`src/rtl/lock_manager_if.sv`:
```
// rtl/lock_manager_if.sv - command and ACK stream bundle between accelerators and the lock manager
interface lock_manager_if #(
   parameter int ACC_ID_BITS = 8
);
   logic [63:0]            in_tdata;
   logic                   in_tvalid;
   logic                   in_tready;
   logic [ACC_ID_BITS-1:0] in_tid;
   logic                   in_tlast;

   logic [63:0]            out_tdata;
   logic                   out_tvalid;
   logic                   out_tready;
   logic [ACC_ID_BITS-1:0] out_tdest;
   logic [4:0]             out_tid;

   modport master (
      output in_tdata, in_tvalid, in_tid, in_tlast, out_tready,
      input  in_tready, out_tdata, out_tvalid, out_tdest, out_tid
   );

   modport slave (
      input  in_tdata, in_tvalid, in_tid, in_tlast, out_tready,
      output in_tready, out_tdata, out_tvalid, out_tdest, out_tid
   );
endinterface

```
`src/rtl/lock_manager.sv`:
```
// rtl/lock_manager.sv - hardware lock arbiter (HWR_LOCK_ID 5'h15) for accelerator LOCK/UNLOCK commands
module lock_manager #(
   parameter int ACC_ID_BITS  = 8,
   parameter int NUM_LOCKS    = 16,
   parameter int LOCK_ID_BITS = 8
) (
   input  logic                 clk,
   input  logic                 rst,
   lock_manager_if.slave        bus,
   output logic [NUM_LOCKS-1:0] locks_held,
   output logic [1:0]           err_sticky,
   input  logic                 err_clear
);
   localparam int          IDX_BITS    = (NUM_LOCKS > 1) ? $clog2(NUM_LOCKS) : 1;
   localparam logic [7:0]  CMD_LOCK    = 8'h04;
   localparam logic [7:0]  CMD_UNLOCK  = 8'h06;
   localparam logic [63:0] ACK_OK      = 64'h01;
   localparam logic [63:0] ACK_REJECT  = 64'h00;
   localparam logic [4:0]  HWR_LOCK_ID = 5'h15;

   typedef enum logic [1:0] {
      ST_IDLE,
      ST_DRAIN,
      ST_ACK
   } state_t;

   state_t                 state;
   logic                   is_lock_q;
   logic [ACC_ID_BITS-1:0] owner [NUM_LOCKS];

   logic [7:0]              code;
   logic [LOCK_ID_BITS-1:0] lock_id;
   logic [IDX_BITS-1:0]     idx;
   logic                    id_ok;
   logic                    cmd_lock;
   logic                    cmd_unlock;
   logic                    hs_idle;
   logic                    hs_drain_last;
   logic                    grant;
   logic                    release_ok;
   logic [1:0]              err_set;
   logic                    unused_bits;

   // in_tready depends only on registered state, never on out_tready
   assign bus.in_tready = !rst && (state != ST_ACK);
   assign bus.out_tid   = HWR_LOCK_ID;

   assign code        = bus.in_tdata[7:0];
   assign lock_id     = bus.in_tdata[8 +: LOCK_ID_BITS];
   assign idx         = lock_id[IDX_BITS-1:0];
   assign id_ok       = 32'(lock_id) < NUM_LOCKS;
   assign unused_bits = ^bus.in_tdata[63:8+LOCK_ID_BITS];

   assign cmd_lock      = (code == CMD_LOCK);
   assign cmd_unlock    = (code == CMD_UNLOCK);
   assign hs_idle       = (state == ST_IDLE) && bus.in_tvalid && bus.in_tready;
   assign hs_drain_last = (state == ST_DRAIN) && bus.in_tvalid && bus.in_tready && bus.in_tlast;

   assign grant      = hs_idle && cmd_lock && id_ok && !locks_held[idx];
   assign release_ok = hs_idle && cmd_unlock && id_ok && locks_held[idx]
                       && (owner[idx] == bus.in_tid);

   always_comb begin
      err_set    = 2'b00;
      err_set[0] = hs_idle && cmd_unlock && !release_ok;
      err_set[1] = hs_idle && (((cmd_lock || cmd_unlock) && !id_ok) || !(cmd_lock || cmd_unlock));
   end

   always_ff @(posedge clk or posedge rst) begin
      if (rst) begin
         err_sticky <= 2'b00;
      end else begin
         err_sticky <= (err_clear ? 2'b00 : err_sticky) | err_set;
      end
   end

   always_ff @(posedge clk or posedge rst) begin
      if (rst) begin
         locks_held <= '0;
         for (int i = 0; i < NUM_LOCKS; i++) begin
            owner[i] <= '0;
         end
      end else if (grant) begin
         locks_held[idx] <= 1'b1;
         owner[idx]      <= bus.in_tid;
      end else if (release_ok) begin
         locks_held[idx] <= 1'b0;
      end
   end

   always_ff @(posedge clk or posedge rst) begin
      if (rst) begin
         state          <= ST_IDLE;
         is_lock_q      <= 1'b0;
         bus.out_tvalid <= 1'b0;
         bus.out_tdata  <= '0;
         bus.out_tdest  <= '0;
      end else begin
         case (state)
            ST_IDLE: begin
               if (hs_idle) begin
                  is_lock_q <= cmd_lock;
                  if (cmd_lock) begin
                     bus.out_tdest <= bus.in_tid;
                     bus.out_tdata <= grant ? ACK_OK : ACK_REJECT;
                  end
                  if (!bus.in_tlast) begin
                     state <= ST_DRAIN;
                  end else if (cmd_lock) begin
                     state          <= ST_ACK;
                     bus.out_tvalid <= 1'b1;
                  end
               end
            end
            ST_DRAIN: begin
               // trailing words carry nothing we use; only the tlast beat matters
               if (hs_drain_last) begin
                  if (is_lock_q) begin
                     state          <= ST_ACK;
                     bus.out_tvalid <= 1'b1;
                  end else begin
                     state <= ST_IDLE;
                  end
               end
            end
            ST_ACK: begin
               if (bus.out_tready) begin
                  state          <= ST_IDLE;
                  bus.out_tvalid <= 1'b0;
               end
            end
            default: begin
               state          <= ST_IDLE;
               bus.out_tvalid <= 1'b0;
            end
         endcase
      end
   end
endmodule
```
`src/flat_wrapper.sv`:
```
// flat-port wrapper written by rule: the top's interface ports become plain ports
module lock_manager_flat 
#(
   parameter int ACC_ID_BITS  = 8,
   parameter int NUM_LOCKS    = 16,
   parameter int LOCK_ID_BITS = 8
)
  (clk, rst, locks_held, err_sticky, err_clear, bus_in_tdata, bus_in_tvalid, bus_in_tid, bus_in_tlast, bus_out_tready, bus_in_tready, bus_out_tdata, bus_out_tvalid, bus_out_tdest, bus_out_tid);
  lock_manager_if #(.ACC_ID_BITS(ACC_ID_BITS)) bus_i ();
  input  logic clk;
  input  logic rst;
  output logic [NUM_LOCKS-1:0] locks_held;
  output logic [1:0] err_sticky;
  input  logic err_clear;
  input wire logic [$bits(bus_i.in_tdata)-1:0] bus_in_tdata;
  input wire logic [$bits(bus_i.in_tvalid)-1:0] bus_in_tvalid;
  input wire logic [$bits(bus_i.in_tid)-1:0] bus_in_tid;
  input wire logic [$bits(bus_i.in_tlast)-1:0] bus_in_tlast;
  input wire logic [$bits(bus_i.out_tready)-1:0] bus_out_tready;
  output wire logic [$bits(bus_i.in_tready)-1:0] bus_in_tready;
  output wire logic [$bits(bus_i.out_tdata)-1:0] bus_out_tdata;
  output wire logic [$bits(bus_i.out_tvalid)-1:0] bus_out_tvalid;
  output wire logic [$bits(bus_i.out_tdest)-1:0] bus_out_tdest;
  output wire logic [$bits(bus_i.out_tid)-1:0] bus_out_tid;
  assign bus_i.in_tdata = bus_in_tdata;
  assign bus_i.in_tvalid = bus_in_tvalid;
  assign bus_i.in_tid = bus_in_tid;
  assign bus_i.in_tlast = bus_in_tlast;
  assign bus_i.out_tready = bus_out_tready;
  assign bus_in_tready = bus_i.in_tready;
  assign bus_out_tdata = bus_i.out_tdata;
  assign bus_out_tvalid = bus_i.out_tvalid;
  assign bus_out_tdest = bus_i.out_tdest;
  assign bus_out_tid = bus_i.out_tid;
  lock_manager #(.ACC_ID_BITS(ACC_ID_BITS), .NUM_LOCKS(NUM_LOCKS), .LOCK_ID_BITS(LOCK_ID_BITS)) u_core (.clk(clk), .rst(rst), .bus(bus_i), .locks_held(locks_held), .err_sticky(err_sticky), .err_clear(err_clear));
endmodule
```
`config.mk`:
```
export PLATFORM = ihp-sg13g2
export DESIGN_NAME = lock_manager_flat
export DESIGN_NICKNAME = d
export VERILOG_FILES = /design/src/rtl/lock_manager_if.sv /design/src/rtl/lock_manager.sv /design/src/flat_wrapper.sv
export SDC_FILE = /design/constraint.sdc
export NUM_CORES = 1
export LEC_CHECK = 0
export ABC_AREA = 1
export BUFFER_PORTS_ARGS = -buffer_cell sg13g2_buf_4
export CORE_MARGIN = 20
export CORE_UTILIZATION = 35
export DETAILED_ROUTE_END_ITERATION = 8
export GPL_ROUTABILITY_DRIVEN = 1
export SLEW_MARGIN = 20
export SYNTH_ARGS = -nofsm -noshare
export SYNTH_HDL_FRONTEND = slang
export SYNTH_SLANG_ARGS = --single-unit
```
`constraint.sdc`:
```
create_clock -name clk -period 6.47 [get_ports clk]
set_clock_uncertainty 0.1 [all_clocks]
set_input_delay 1.294 -clock clk [delete_from_list [all_inputs] [get_ports clk]]
set_output_delay 1.294 -clock clk [all_outputs]
set_load 0.01 [all_outputs]
```
==> impl.org, run 1 <==
** Cells and area
- For this run, the post-layout net count is 1228.
- Number of filler instances in the final layout :: 2628
- From synthesis to final layout, the design area changed by 14.2%.
- Area taken by multi-input logic gates :: 5590 um2
- Fraction of layout instances using a drive strength above 1 :: 13.1%
- Sequential cell area :: 7790 um2
- The repair_antennas step left the layout with diodes totalling 0.
- In the layout the commonest cells are 279 x sg13g2_nand2_1, 159 x sg13g2_dfrbpq_1, 141 x sg13g2_o21ai_1.
- The library cell used most frequently in the layout, excluding fill and tap cells, is sg13g2_nand2_1.

** GRT
- Vias in the first global route :: 7021
- Grt ovf :: 0
- Number of antenna violations at the first check in global routing :: 0
- Entering global routing, the biggest net connects 17 pins.
- Global-route wire length before repair :: 47800 um
- Across every metal layer, demand over resource in global routing totals 6.75%.

** Timing
- Slew at the pin with the worst max-slew slack :: 0.339 ns
- The worst pin sits at a relative slew slack of about 86%.
- The number of failing hold endpoints at the final stage came to 0.
- Accumulated negative setup slack :: 0 ns
- Final worst hold slack :: about 0.19 ns
- Count of pins over their slew limit :: 0
- After layout, the worst path uses roughly 52% of the clock period.
- Final setup violation count :: 0
- Pins over their fanout limit :: 1
- For this run, the top clock speed supported by timing is 295 MHz.
- Setup repair after global routing left no endpoint under its margin.
- After layout, the minimum clock period comes to 3.39 ns.

** Logic synthesis
- Summing the areas of all xor and xnor instances in the mapped netlist gives 0.193% of the synthesized area.
- The cell area that synthesis handed to floorplanning was 15100 um2.
- Post-synthesis compound-gate area fraction :: 11.8%
- For this run, the number of Yosys warnings is 1.
- After synthesis, the largest family of logic cells by area is simple AND/OR/NAND/NOR gates.
- The synthesized design spends more area on one cell type than any other, namely sg13g2_dfrbpq_1.
- Counting distinct cell types in the post-synthesis netlist gives 31.
- Of the total synthesized cell area, the portion taken by AND, OR, NAND and NOR gates is 25.1%.
- After synthesis, the share of cell area in mux cells is 0%.
- Post-synthesis cell count :: about 1000
- Among all flip-flop cells after synthesis, the most frequent one is sg13g2_dfrbpq_1.
- Sequential cells were found to cover 51.7% of the synthesized design area.
- Synth top area cells :: sg13g2_dfrbpq_1 52%, sg13g2_nand2_1 13%, sg13g2_o21ai_1 8.5%
- Synthesized area divided by synthesized cell count :: between 15 and 20 um2
- In this run, synthesis produced a sequential element count of 159.
- The top cell type by area accounts for 51.7% of the synthesized area.

** Pwr
- Share of power burned in registers :: 53.6%
- Per report_power, the combinational group accounts for between 4 and 5% of the total.
- Switching Power :: 0.407 mW
- Total internal power :: 2.11 mW
- Net switching is 16.1% of the power.
- For this design the ratio of total power to cell area is 147 nW/um2.
- The share of total power dissipated in the clock network is 42.1%.
- Leak :: 1660 nW
- Across the VDD grid, the largest voltage drop is 0.00515 V.

** CTS
- The clock drives roughly 160 sinks.
- Maximum level of the CTS H-tree :: 5
- Cts repair resizes :: 0
- The number of clock buffers added by TritonCTS is 49.
- The number of setup buffers added after CTS is 0.
- Largest buffer count on any clock path :: 3
- TritonCTS clock tree :: done
- Worst-skew pair later-pin latency :: 0.37 ns
- Clock-pin slew was measured on the worst setup and hold paths at 0.02 ns.
- The root buffer cell chosen for the clock tree is sg13g2_buf_8.
- Hold-fix buffers at CTS :: 0

** Critical path
- Data arrival time of the worst path :: 3.55 ns
- The kind of cell with the highest combined delay along the critical path is buffers and inverters.
- The worst setup path is of the input port to flip-flop kind.
- Cell occurring most often along the worst timing path :: sg13g2_nand2_1
- The critical path goes through buf_4 > buf_1 > nor2_2 > buf_1 > buf_1 > nand2_1 > o21ai_1 > nor2_1 > nor2_1 > nor2_1 > nand2_1 > nand2_1 > nand2_1 > nand2_1 > nor2b_2 > buf_1 > buf_1 > nand3_1 > nand2_1 > nand2_1.
- Data required, critical path :: between 6 and 7 ns
- The number of buffers and inverters on the critical path is 6.
- The critical path crosses 20 cells after its start point.
- On the critical path, the stage with the largest delay is an instance of sg13g2_buf_1.
- In this run the worst path has a maximum fanout of 8.
- The worst setup path is captured at a flip-flop.
- The number of cells on the worst reg-to-reg path is 10.
- The worst setup path is launched from an input port.
- Delay of the slowest cell on the worst path :: around 0.23 ns

** Die
- between 150 and 200 I/O pins were placed.
- Tap cells :: 0
- The floorplan has between 50 and 60 rows.
- The die covers 61200 um2.
- Starting density of the core :: 35.7%
- The die is 247 um tall.
- Core area :: 42200 um2
- Die Wd :: 247 um

** Run
- Max cap viols :: 0

** Route
- For this block, the via count after detailed routing is 6796.
- For this block, the routed nets add up to 31300 um of wire.
- Iteration-0 DRC count of the detailed router :: 259
- Amount of wire on Metal3 after detailed routing :: between 10000 and 15000 um
- Detailed routing placed a total of 1030 um of wire on Metal4.
- In the final routing, the length of wire on Metal2 measures 16300 um.
- For this run, design rule violations remaining after detail routing come to 0.
- Final ANT Viol Nets :: 0
- After detailed routing, the average wire length per cell comes to 27.2 um.
- First-pass DRT Iterations :: 4
- In the routed layout, each cell is associated on average with a via count of 5.91.

** Run status
- Result of the run :: complete, but fails checks
- The checks that failed: fanout limit.

** Placed design
- Port buffering added 58 buffers.
- Routability-driven placement congestion ratio :: 0.523
- Summed over all nets, the half-perimeter wirelength after detailed placement is 24100 um.

** Min path
- The worst hold path was traced through 2 stages.
- The worst hold path belongs to the class flip-flop to flip-flop.
[cell type report]
type                            count  area share, %
Clock buffer                       49           8.74
Clock inverter                      1         0.0316
Inverter                           35           1.23
Multi-Input combinational cell    672           32.5
Sequential cell                   159           45.3
Tie cell                           68           2.87
Timing Repair Buffer              165           9.40
[flip-flops by register name, summed over array words and instances, names as in the netlist]
name	cells
u_core.bus.out_tdata	1
u_core.bus.out_tdest	8
u_core.bus.out_tvalid	1
u_core.err_sticky	2
u_core.is_lock_q	1
u_core.locks_held	16
u_core.owner	128
u_core.state	2
[final timing paths]
check,startpoint,slack [ns],endpoint
max,bus_in_tdata[9],3.08,u_core.locks_held[6]
min,u_core.owner[29],0.19,u_core.owner[29]
max reg2reg,u_core.state[1],4.39,u_core.owner[78]
min reg2reg,u_core.owner[29],0.19,u_core.owner[29]
max in group asynchronous,rst,3.37,u_core.owner[56]
min in group asynchronous,rst,1.20,u_core.state[1]
[stage by stage]
step / std cells / worst slack (ns) / utilization [%] / cell area [um2] / power (mW)
after detailed placement: 1099 / 2.73 / 37.2 / 15700 / 1.47
after floorplan: 1055 / 1.25 / - / 15500 / 1.45
after global routing: 1149 / 2.92 / 40.8 / 17200 / 2.59
after CTS: 1149 / 3.13 / 40.8 / 17200 / 2.53
after global placement: 1099 / 2.75 / 37.2 / 15700 / 1.47
final: 1149 / 3.08 / 40.8 / 17200 / 2.52
[worst min-delay path, stage by stage, from the launching register on]
cell             delay [ns]
sg13g2_dfrbpq_1        0.17
sg13g2_nand2_1         0.04
sg13g2_o21ai_1         0.04
[cells by family (layout without fill, tap and decap cells)]
| logic type | count (synthesis) | after routing |
|---|---|---|
| and+or+nand+nor | 480 | 480 |
| other | 2 | 68 |
| buffers and inverters | 156 | 250 |
| DFF | 159 | 159 |
| AOI/OAI and AO/OA | 190 | 190 |
| xor gates and xnor gates | 2 | 2 |
[per-layer routing]
metal / up-vias / part of all wire [%] / global-route usage (%)
Metal1: 3536 / - / -
Metal2: 3109 / 52 / 16.6
Metal3: 151 / 45 / 10.9
Metal4: 0 / 3.3 / 0.149
Metal5: - / 0 / 0
[cell usage after synthesis, types with 2 or more instances]
library cell	number
sg13g2_nand4_1	2
sg13g2_buf_8	20
sg13g2_xnor2_1	2
sg13g2_buf_4	14
sg13g2_buf_1	80
sg13g2_nor2b_1	2
sg13g2_buf_2	3
sg13g2_dfrbpq_1	159
sg13g2_a21o_1	2
sg13g2_nand2_1	279
sg13g2_inv_4	4
sg13g2_and2_1	2
sg13g2_nand2_2	25
sg13g2_nor2_2	11
sg13g2_nand2b_1	5
sg13g2_nand3_1	57
sg13g2_a21oi_1	24
sg13g2_inv_1	31
sg13g2_a22oi_1	22
sg13g2_o21ai_1	141
sg13g2_nor2b_2	2
sg13g2_buf_16	4
sg13g2_nor2_1	90
[power groups by stage]
stage               clock network (mW)  registers (mW)  logic (mW)
floorplan                            0            1.37      0.0745
global placement                     0            1.36       0.106
detailed placement                   0            1.36       0.107
CTS                               1.07            1.35       0.108
global route                      1.11            1.35       0.121
finish                            1.06            1.35       0.108
Note: power is estimated with default switching activity, not from simulation.
==> run 2: changes to the inputs <==
==> constraint.sdc (replaced) <==
create_clock -name clk -period 3.1 [get_ports clk]
set_clock_uncertainty 0.1 [all_clocks]
set_input_delay 0.62 -clock clk [delete_from_list [all_inputs] [get_ports clk]]
set_output_delay 0.62 -clock clk [all_outputs]
set_load 0.01 [all_outputs]
==> impl.org, run 2 (same netlist as run 1, synthesis figures left out) <==
** CTS
- Total CTS buffers :: 49 (unchanged)
- Maximum level of the CTS H-tree :: 5 (unchanged)
- TritonCTS clock tree :: done (unchanged)
- The maximum number of buffers from clock root to sink was 3 (unchanged).
- Clock Sink Count :: 159 (unchanged)
- The quantity of gates resized following cts came to 0 (unchanged).
- Clock-pin slew on the worst setup and hold paths :: 0.02 ns (about the same)
- The number of hold-repair buffers added at the cts stage came to 0 (unchanged).
- The total setup buffers inserted after CTS was 0 (unchanged).
- Worst-skew pair later-pin latency :: 0.37 ns (about the same)
- Clock root cell :: sg13g2_buf_8 (unchanged)

** Critical path
- Cell occurring most often along the worst timing path :: sg13g2_nand2_1 (unchanged)
- Maximum fanout encountered on the critical timing path :: 8 (unchanged)
- Ordered cell list for the critical path: buf_4 > buf_2 > inv_4 > buf_1 > nand2_2 > buf_1 > o21ai_1 > nor2_1 > nor2_1 > nor2_1 > nand2_1 > nand2_1 > nand2_1 > nand2_1 > nor2b_2 > buf_1 > nand3_1 > nand2_1 > nand2_1 (was buf_4 > buf_1 > nor2_2 > buf_1 > buf_1 > nand2_1 > o21ai_1 > nor2_1 > nor2_1 > nor2_1 > nand2_1 > nand2_1 > nand2_1 > nand2_1 > nor2b_2 > buf_1 > buf_1 > nand3_1 > nand2_1 > nand2_1).
- Data required, critical path :: 3.25 ns (was 6.63 ns)
- Type of origin of the critical path :: input port (unchanged)
- The launch point of the critical path is bus_in_tdata[8] (was bus_in_tdata[9]).
- Crit. End Element :: flip-flop (unchanged)
- The critical path's top delay family is simple AND/OR/NAND/NOR gates (was buffers and inverters).
- Crit Reg-Reg Startpoint :: u_core.state[1] (unchanged)
- Delay of the slowest cell on the worst path :: 0.21 ns (was 0.23 ns)
- The buffers plus inverters on the worst setup path came to 6 (unchanged).
- The arrival time at the worst endpoint came to 2.61 ns (was 3.55 ns).
- Cell at the slowest stage of the critical path :: sg13g2_nor2b_2 (was sg13g2_buf_1)
- Critical path start-end classification :: input port to flip-flop (unchanged)

** GRT
- Metal4 track demand over resource in global routing :: 0.00712% (was 0.149%)
- The global-route wire length before repair is 48100 um (was 47800 um).
- Vias in the first global route :: 6993 (was 7021)
- The Metal3 routing resource usage after global routing is 10.9% (about the same).
- The global-route layer with the greatest usage is Metal2 (unchanged).
- The aggregate global routing overflow is 0 (unchanged).
- Maximum number of pins on one net before global-route repair :: 17 (unchanged)
- The initial antenna violation count is 0 (unchanged).
- The global routing Metal2 resource utilization came to 16.9% (was 16.6%).
- Global-route usage over all layers :: 6.80% (was 6.75%)

** Run status
- Failing checks: fanout limit (unchanged).
- Result of the run: complete, but fails checks (unchanged).

** Cells and area
- Number of filler instances in the final layout :: 2646 (was 2628)
- Leading cell type in the layout, fill and taps excluded :: sg13g2_nand2_1 (unchanged)
- The share of layout cells above drive strength 1 was 13.9% (was 13.1%).
- Synthesis-to-layout area growth :: 15.1% (was 14.2%)
- Largest registers :: u_core.owner x128, u_core.locks_held x16, u_core.bus.out_tdest x8 (unchanged)
- The total inserted antenna cells came to 0 (unchanged).
- The flip-flop count of the largest register, all copies and words added came to 128 (unchanged).
- The top register by number of flip-flops is u_core.owner (unchanged).
- Final core utilization :: 41.1% (was 40.8%)
- Final #Nets :: 1238 (was 1228)
- Most frequent cells in the layout: 279 x sg13g2_nand2_1, 159 x sg13g2_dfrbpq_1, 141 x sg13g2_o21ai_1 (unchanged).
- The final cell count without fillers came to 1159 (was 1149).

** Min path
- The startpoint of the worst hold path is u_core.owner[2] (was u_core.owner[29]).
- Min-Delay Path Class :: flip-flop to flip-flop (unchanged)

** Timing
- Unrepaired setup endpoints after global routing :: false (unchanged)
- Share of the clock period used by the worst path after layout :: between 70% and 80%
- The number of max-fanout violations in the final report came to 1 (unchanged).
- Slew at the pin with the worst max-slew slack :: 0.275 ns (was 0.339 ns)
- Final setup violation count :: 0 (unchanged)
- The summed negative setup slack over all endpoints was 0 ns (unchanged).
- The final setup slack of the worst path is 0.644 ns (was 3.08 ns).
- Static timing analysis puts the maximum clock frequency at 407 MHz.
- The max-slew violation count was 0 (unchanged).
- The relative max-transition margin came to 89.0% (was 86.5%).
- Total count of hold-check failures in the final report :: 0 (unchanged)
- Counting I/O delays and the setup requirement, the final critical path takes 2.46 ns.

** Placed design
- The pre-CTS setup slack is 0.303 ns (was 2.73 ns).
- The number of cells after detailed placement is 1109 (was 1099).
- The count of input and output buffers came to 58 (unchanged).
- Detail Placement HPWL :: 24300 um (was 24100 um)
- Routability-driven placement congestion ratio :: 0.517 (was 0.523)

** Route
- The post-route DRC violation count came to 0 (unchanged).
- The routed via count came to 6850 (was 6796).
- First-pass DRT Iterations :: 4 (unchanged)
- Drt wl/cell :: 27.2 um (about the same)
- Final ANT Viol Nets :: 0 (unchanged)
- The wire length reported by the detailed router was 31500 um (was 31300 um).
- The via density per instance was 5.91 (about the same).
- Iteration-0 DRC count of the detailed router :: 250 (was 259)

** Run
- The max-capacitance violation count was 0 (unchanged).

** Pwr
- The overall power was 5.28 mW (was 2.52 mW).
- The ratio of total power to cell area is 304 nW/um2 (was 147 nW/um2).
- The leakage power of the design is 1640 nW (was 1660 nW).
- The maximum vdd ir drop is 0.0126 V (was 0.00515 V).

** Die
- Number of primary I/O pins :: 175 (unchanged)
- Total die area :: 61200 um2 (unchanged)
- Chip height :: 247 um (unchanged)
- The total number of tap cells is 0 (unchanged).
- Cell row count :: 54 (unchanged)
- Starting density of the core :: 35.7% (unchanged)
- Die Wd :: 247 um (unchanged)
- Core area :: 42200 um2 (unchanged)
==> run 2: cell count changes in the layout (fill, tap and decap cells not counted), sizes merged <==
cell,previous run,this run
buf,214,224
==> run 2: final cells by class <==
class | count | area [um2] | share of cell area [%]
Clock buffer | 49 | 1500 | 8.67
Clock inverter | 1 | 5.44 | 0.0314
Inverter | 35 | 218 | 1.26
Multi-Input combinational cell | 672 | 5590 | 32.2
Sequential cell | 159 | 7790 | 44.9
Tie cell | 68 | 494 | 2.84
Timing Repair Buffer | 175 | 1750 | 10.1
==> run 2: path summary, 6_finish.rpt <==
kind	endpoint	slack, ns	depth (start not counted)
setup / recovery	u_core.locks_held[7]	0.64	19
hold / removal	u_core.owner[2]	0.19	2
setup reg to reg	u_core.locks_held[11]	1.18	13
hold reg to reg	u_core.owner[2]	0.19	2
max in group asynchronous	u_core.owner[20]	1.31	7
min in group asynchronous	u_core.err_sticky[0]	0.37	2
==> run 2: layer usage <==
| layer | part of all wire, % | wire [um] |
|---|---|---|
| Metal2 | 52 | 16500 |
| Metal3 | 44 | 13900 |
| Metal4 | 3.5 | 1110 |
| Metal5 | 0 | 0 |
==> run 2: where the power goes <==
part	total, mW	internal, mW	switching [mW]
clock	2.22	1.53	0.692
combinational	0.231	0.0762	0.155
sequential	2.82	2.81	0.00982
total	5.28	4.42	0.856
==> run 2: worst reg2reg max path, delay by kind of cell (launching register included) <==
family	cells	stage delay (ns)
buffers and inverters	1	0.19
AND/OR/NAND/NOR	11	1.17
flip-flops	1	0.21
AO/OA/AOI/OAI	1	0.13
==> run 2: through the flow <==
stage               hold slack (ns)  area (um2)
finish                        0.186       17300
CTS                           0.189       17300
global route                  0.199       17300
floorplan                     0.167       15600
global placement              0.176       15800
detailed placement            0.181       15800
==> run 3: changes to the inputs <==
==> constraint.sdc (replaced) <==
create_clock -name clk -period 2.4 [get_ports clk]
set_clock_uncertainty 0.1 [all_clocks]
set_input_delay 0.48 -clock clk [delete_from_list [all_inputs] [get_ports clk]]
set_output_delay 0.48 -clock clk [all_outputs]
set_load 0.01 [all_outputs]
==> impl.org, run 3 (same netlist as run 1, synthesis figures left out) <==
** Cells and area
- Area taken by multi-input logic gates :: 5590 um2 (unchanged)
- Largest registers: u_core.owner x128, u_core.locks_held x16, u_core.bus.out_tdest x8 (unchanged).
- The footprint of the flip-flops and latches was 7790 um2 (unchanged).
- The total inserted antenna cells came to 0 (unchanged).
- The final layout net count came to 1245 (was 1238).
- The area added between synthesis and finish was 17.0% (was 15.1%).
- Fraction of layout instances using a drive strength above 1 :: 16.6% (was 13.9%)
- Post-route non-filler standard cell count :: 1166 (was 1159)
- The most common library cell in the layout ignoring fill and taps is sg13g2_nand2_1 (unchanged).
- Register ranked first by flip-flop count :: u_core.owner (unchanged)
- Number of flip-flops in the largest register :: 128 (unchanged)
- Most frequent cells in the layout: 279 x sg13g2_nand2_1, 159 x sg13g2_dfrbpq_1, 141 x sg13g2_o21ai_1 (unchanged).
- Number of filler instances in the final layout :: 2632 (was 2646)

** Critical path
- Ordered cell list for the critical path :: buf_4 > nor2_2 > buf_4 > buf_1 > nand2_1 > o21ai_1 > nor2_1 > nor2_1 > nor2_1 > nand3_1 > nand2_1 > nor2_1 > nor2b_2 > buf_1 > nand3_1 > nand2_1 > nand2_1 (was buf_4 > buf_2 > inv_4 > buf_1 > nand2_2 > buf_1 > o21ai_1 > nor2_1 > nor2_1 > nor2_1 > nand2_1 > nand2_1 > nand2_1 > nand2_1 > nor2b_2 > buf_1 > nand3_1 > nand2_1 > nand2_1)
- The longest individual stage delay on the worst path was 0.20 ns (was 0.21 ns).
- Number of buffers and inverters on the critical path :: 4 (was 6)
- Cell at the slowest stage of the critical path :: sg13g2_nor2_2 (was sg13g2_nor2b_2)
- The worst path required time is 2.56 ns (was 3.25 ns).
- Type of origin of the critical path :: input port (unchanged)
- Data arrival time of the worst path :: 2.15 ns (was 2.61 ns)
- Crit. End Element :: flip-flop (unchanged)
- Reg2Reg Depth :: 13 (unchanged)
- Critical path start-end classification :: input port to flip-flop (unchanged)
- The endpoint of the most critical register-to-register path is u_core.locks_held[7] (was u_core.locks_held[11]).
- Crit Reg-Reg Startpoint :: u_core.state[1] (unchanged)
- The launch point of the critical path is bus_in_tdata[9] (was bus_in_tdata[8]).
- The critical path's top delay family is simple AND/OR/NAND/NOR gates (unchanged).
- The top fanout value on the critical path was 8 (unchanged).
- R2R Setup Slk :: 0.58 ns (was 1.18 ns)

** GRT
- Global-route wire length before repair :: 48000 um (was 48100 um)
- Grt ovf :: 0 (unchanged)
- Vias in the first global route :: 7045 (was 6993)
- Global-route usage over all layers :: 6.76% (was 6.80%)
- The pin count of the biggest net entering global routing came to 17 (unchanged).
- Number of antenna violations at the first check in global routing :: 0 (unchanged)

** Route
- The wire length reported by the detailed router was 31500 um (about the same).
- The routed via count is 6841 (was 6850).
- The post-route DRC violation count is 0 (unchanged).
- The number of detailed-route iterations in the first pass came to 5 (was 4).
- Final ANT Viol Nets :: 0 (unchanged)
- Drt wl/cell :: 27.0 um (was 27.2 um)
- The number of DRC markers in iteration 0 came to 318 (was 250).
- The via density per instance was 5.87 (was 5.91).

** Run status
- Failing checks :: fanout limit (unchanged)
- Result of the run :: complete, but fails checks (unchanged)

** Placed design
- The HPWL after detailed placement is 24500 um (was 24300 um).
- Number of port buffers :: 58 (unchanged)
- The weighted congestion reported at the end of routability-driven placement was 0.520 (was 0.517).
- DP Cell Count :: 1116 (was 1109)

** CTS
- The later-pin clock latency in the skew report came to 0.38 ns (was 0.37 ns).
- Number of buffers inserted by post-CTS setup repair :: 0 (unchanged)
- The number of hold-repair buffers added at the cts stage was 0 (unchanged).
- Maximum level of the CTS H-tree :: 5 (unchanged)
- The quantity of gates resized following cts was 0 (unchanged).
- The clock buffer count from CTS is 49 (unchanged).
- Clock-pin slew on the worst setup and hold paths :: 0.03 ns (was 0.02 ns)
- The maximum number of buffers from clock root to sink was 3 (unchanged).
- The clock root buffer master was sg13g2_buf_8 (unchanged).
- The clock tree from TritonCTS is done (unchanged).
- The number of sinks driven by the clock tree is 159 (unchanged).

** Timing
- The smallest clock period supported by the final layout is computed as 1.99 ns.
- Accumulated negative setup slack :: 0 ns (unchanged)
- After layout, the worst path uses 83.0% of the clock period.
- Final worst hold slack :: 0.164 ns (was 0.186 ns)
- The actual slew at the worst max-slew pin came to 0.335 ns (was 0.275 ns).
- The number of max-fanout violations in the final report was 1 (unchanged).
- Unrepaired setup endpoints after global routing :: false (unchanged)
- The number of failing setup endpoints in the final timing report is 0 (unchanged).
- The number of failing hold endpoints at the final stage came to 0 (unchanged).
- Max Clock Freq :: 502 MHz
- Count of pins over their slew limit :: 0 (unchanged)
- The relative max-transition margin is 86.7% (was 89.0%).

** Die
- Die Wd :: 247 um (unchanged)
- The core area was 42200 um2 (unchanged).
- The die span in y is 247 um (unchanged).
- The total number of tap cells was 0 (unchanged).
- Starting density of the core :: 35.7% (unchanged)
- Cell row count :: 54 (unchanged)
- Total die area :: 61200 um2 (unchanged)
- Number of primary I/O pins :: 175 (unchanged)

** Min path
- The startpoint of the worst hold path is err_clear (was u_core.owner[2]).
- Worst hold endpoint :: u_core.err_sticky[0] (was u_core.owner[2])
- The instance count along the most critical hold path was 2 (unchanged).
- The class of the tightest hold or removal check is input port to flip-flop (was flip-flop to flip-flop).

** Run
- Max cap viols :: 0 (unchanged)

** Pwr
- Power density cells :: 387 nW/um2 (was 304 nW/um2)
- Leak :: 1630 nW (was 1640 nW)
- The maximum vdd ir drop is 0.00934 V (was 0.0126 V).
run 3: cell types whose count changed in the layout (fill, tap and decap cells not counted):
cell          change
sg13g2_buf_1     -26
sg13g2_buf_2     +16
sg13g2_buf_4      +9
sg13g2_buf_8      +8
sg13g2_inv_4      -1
sg13g2_inv_8      +1
run 3: cell type report:
class                      instances  share of cell area [%]
sequential                       159                    44.2
multi-input combinational        672                    31.7
timing repair buffer             182                    11.5
clock buffer                      49                    8.53
tie                               68                    2.80
inverter                          35                    1.28
clock inverter                     1                  0.0309
run 3: how the worst max path moves through the flow:
stage                           end  depth (start not counted)  slack (ns)
3_3_place_gp   u_core.locks_held[7]                         17        0.05
2_1_floorplan      u_core.owner[95]                         11        0.33
3_5_place_dp   u_core.locks_held[7]                         17        0.04
4_1_cts        u_core.locks_held[7]                         17        0.44
6_report       u_core.locks_held[7]                         17        0.41
5_1_grt        u_core.locks_held[7]                         17        0.31
run 3: per-stage QoR:
| stage | cell area [um2] | power [mW] | utilization, % | worst slack [ns] |
|---|---|---|---|---|
| 2_1_floorplan | 15600 | 3.88 | - | 0.332 |
| 6_report | 17600 | 6.82 | 41.8 | 0.408 |
| 3_5_place_dp | 16100 | 3.98 | 38.2 | 0.0362 |
| 5_1_grt | 17600 | 6.99 | 41.8 | 0.310 |
| 3_3_place_gp | 16100 | 3.98 | 38.2 | 0.0503 |
| 4_1_cts | 17600 | 6.84 | 41.8 | 0.439 |
run 3: report_power, final:
group	switching, mW	internal [mW]	total [mW]
registers	0.0130	3.63	3.64
logic	0.203	0.106	0.310
clock network	0.891	1.98	2.87
total	1.11	5.72	6.82
run 3: per-layer routing:
metal   vias up  routed length [um]  part of all wire, %  track usage, %
Metal5        -                   0                    0               0
Metal4        0                 600                  1.9               0
Metal3      111               13700                   43            10.7
Metal2     3162               17200                   55            16.9
Metal1     3568                   -                    -               -
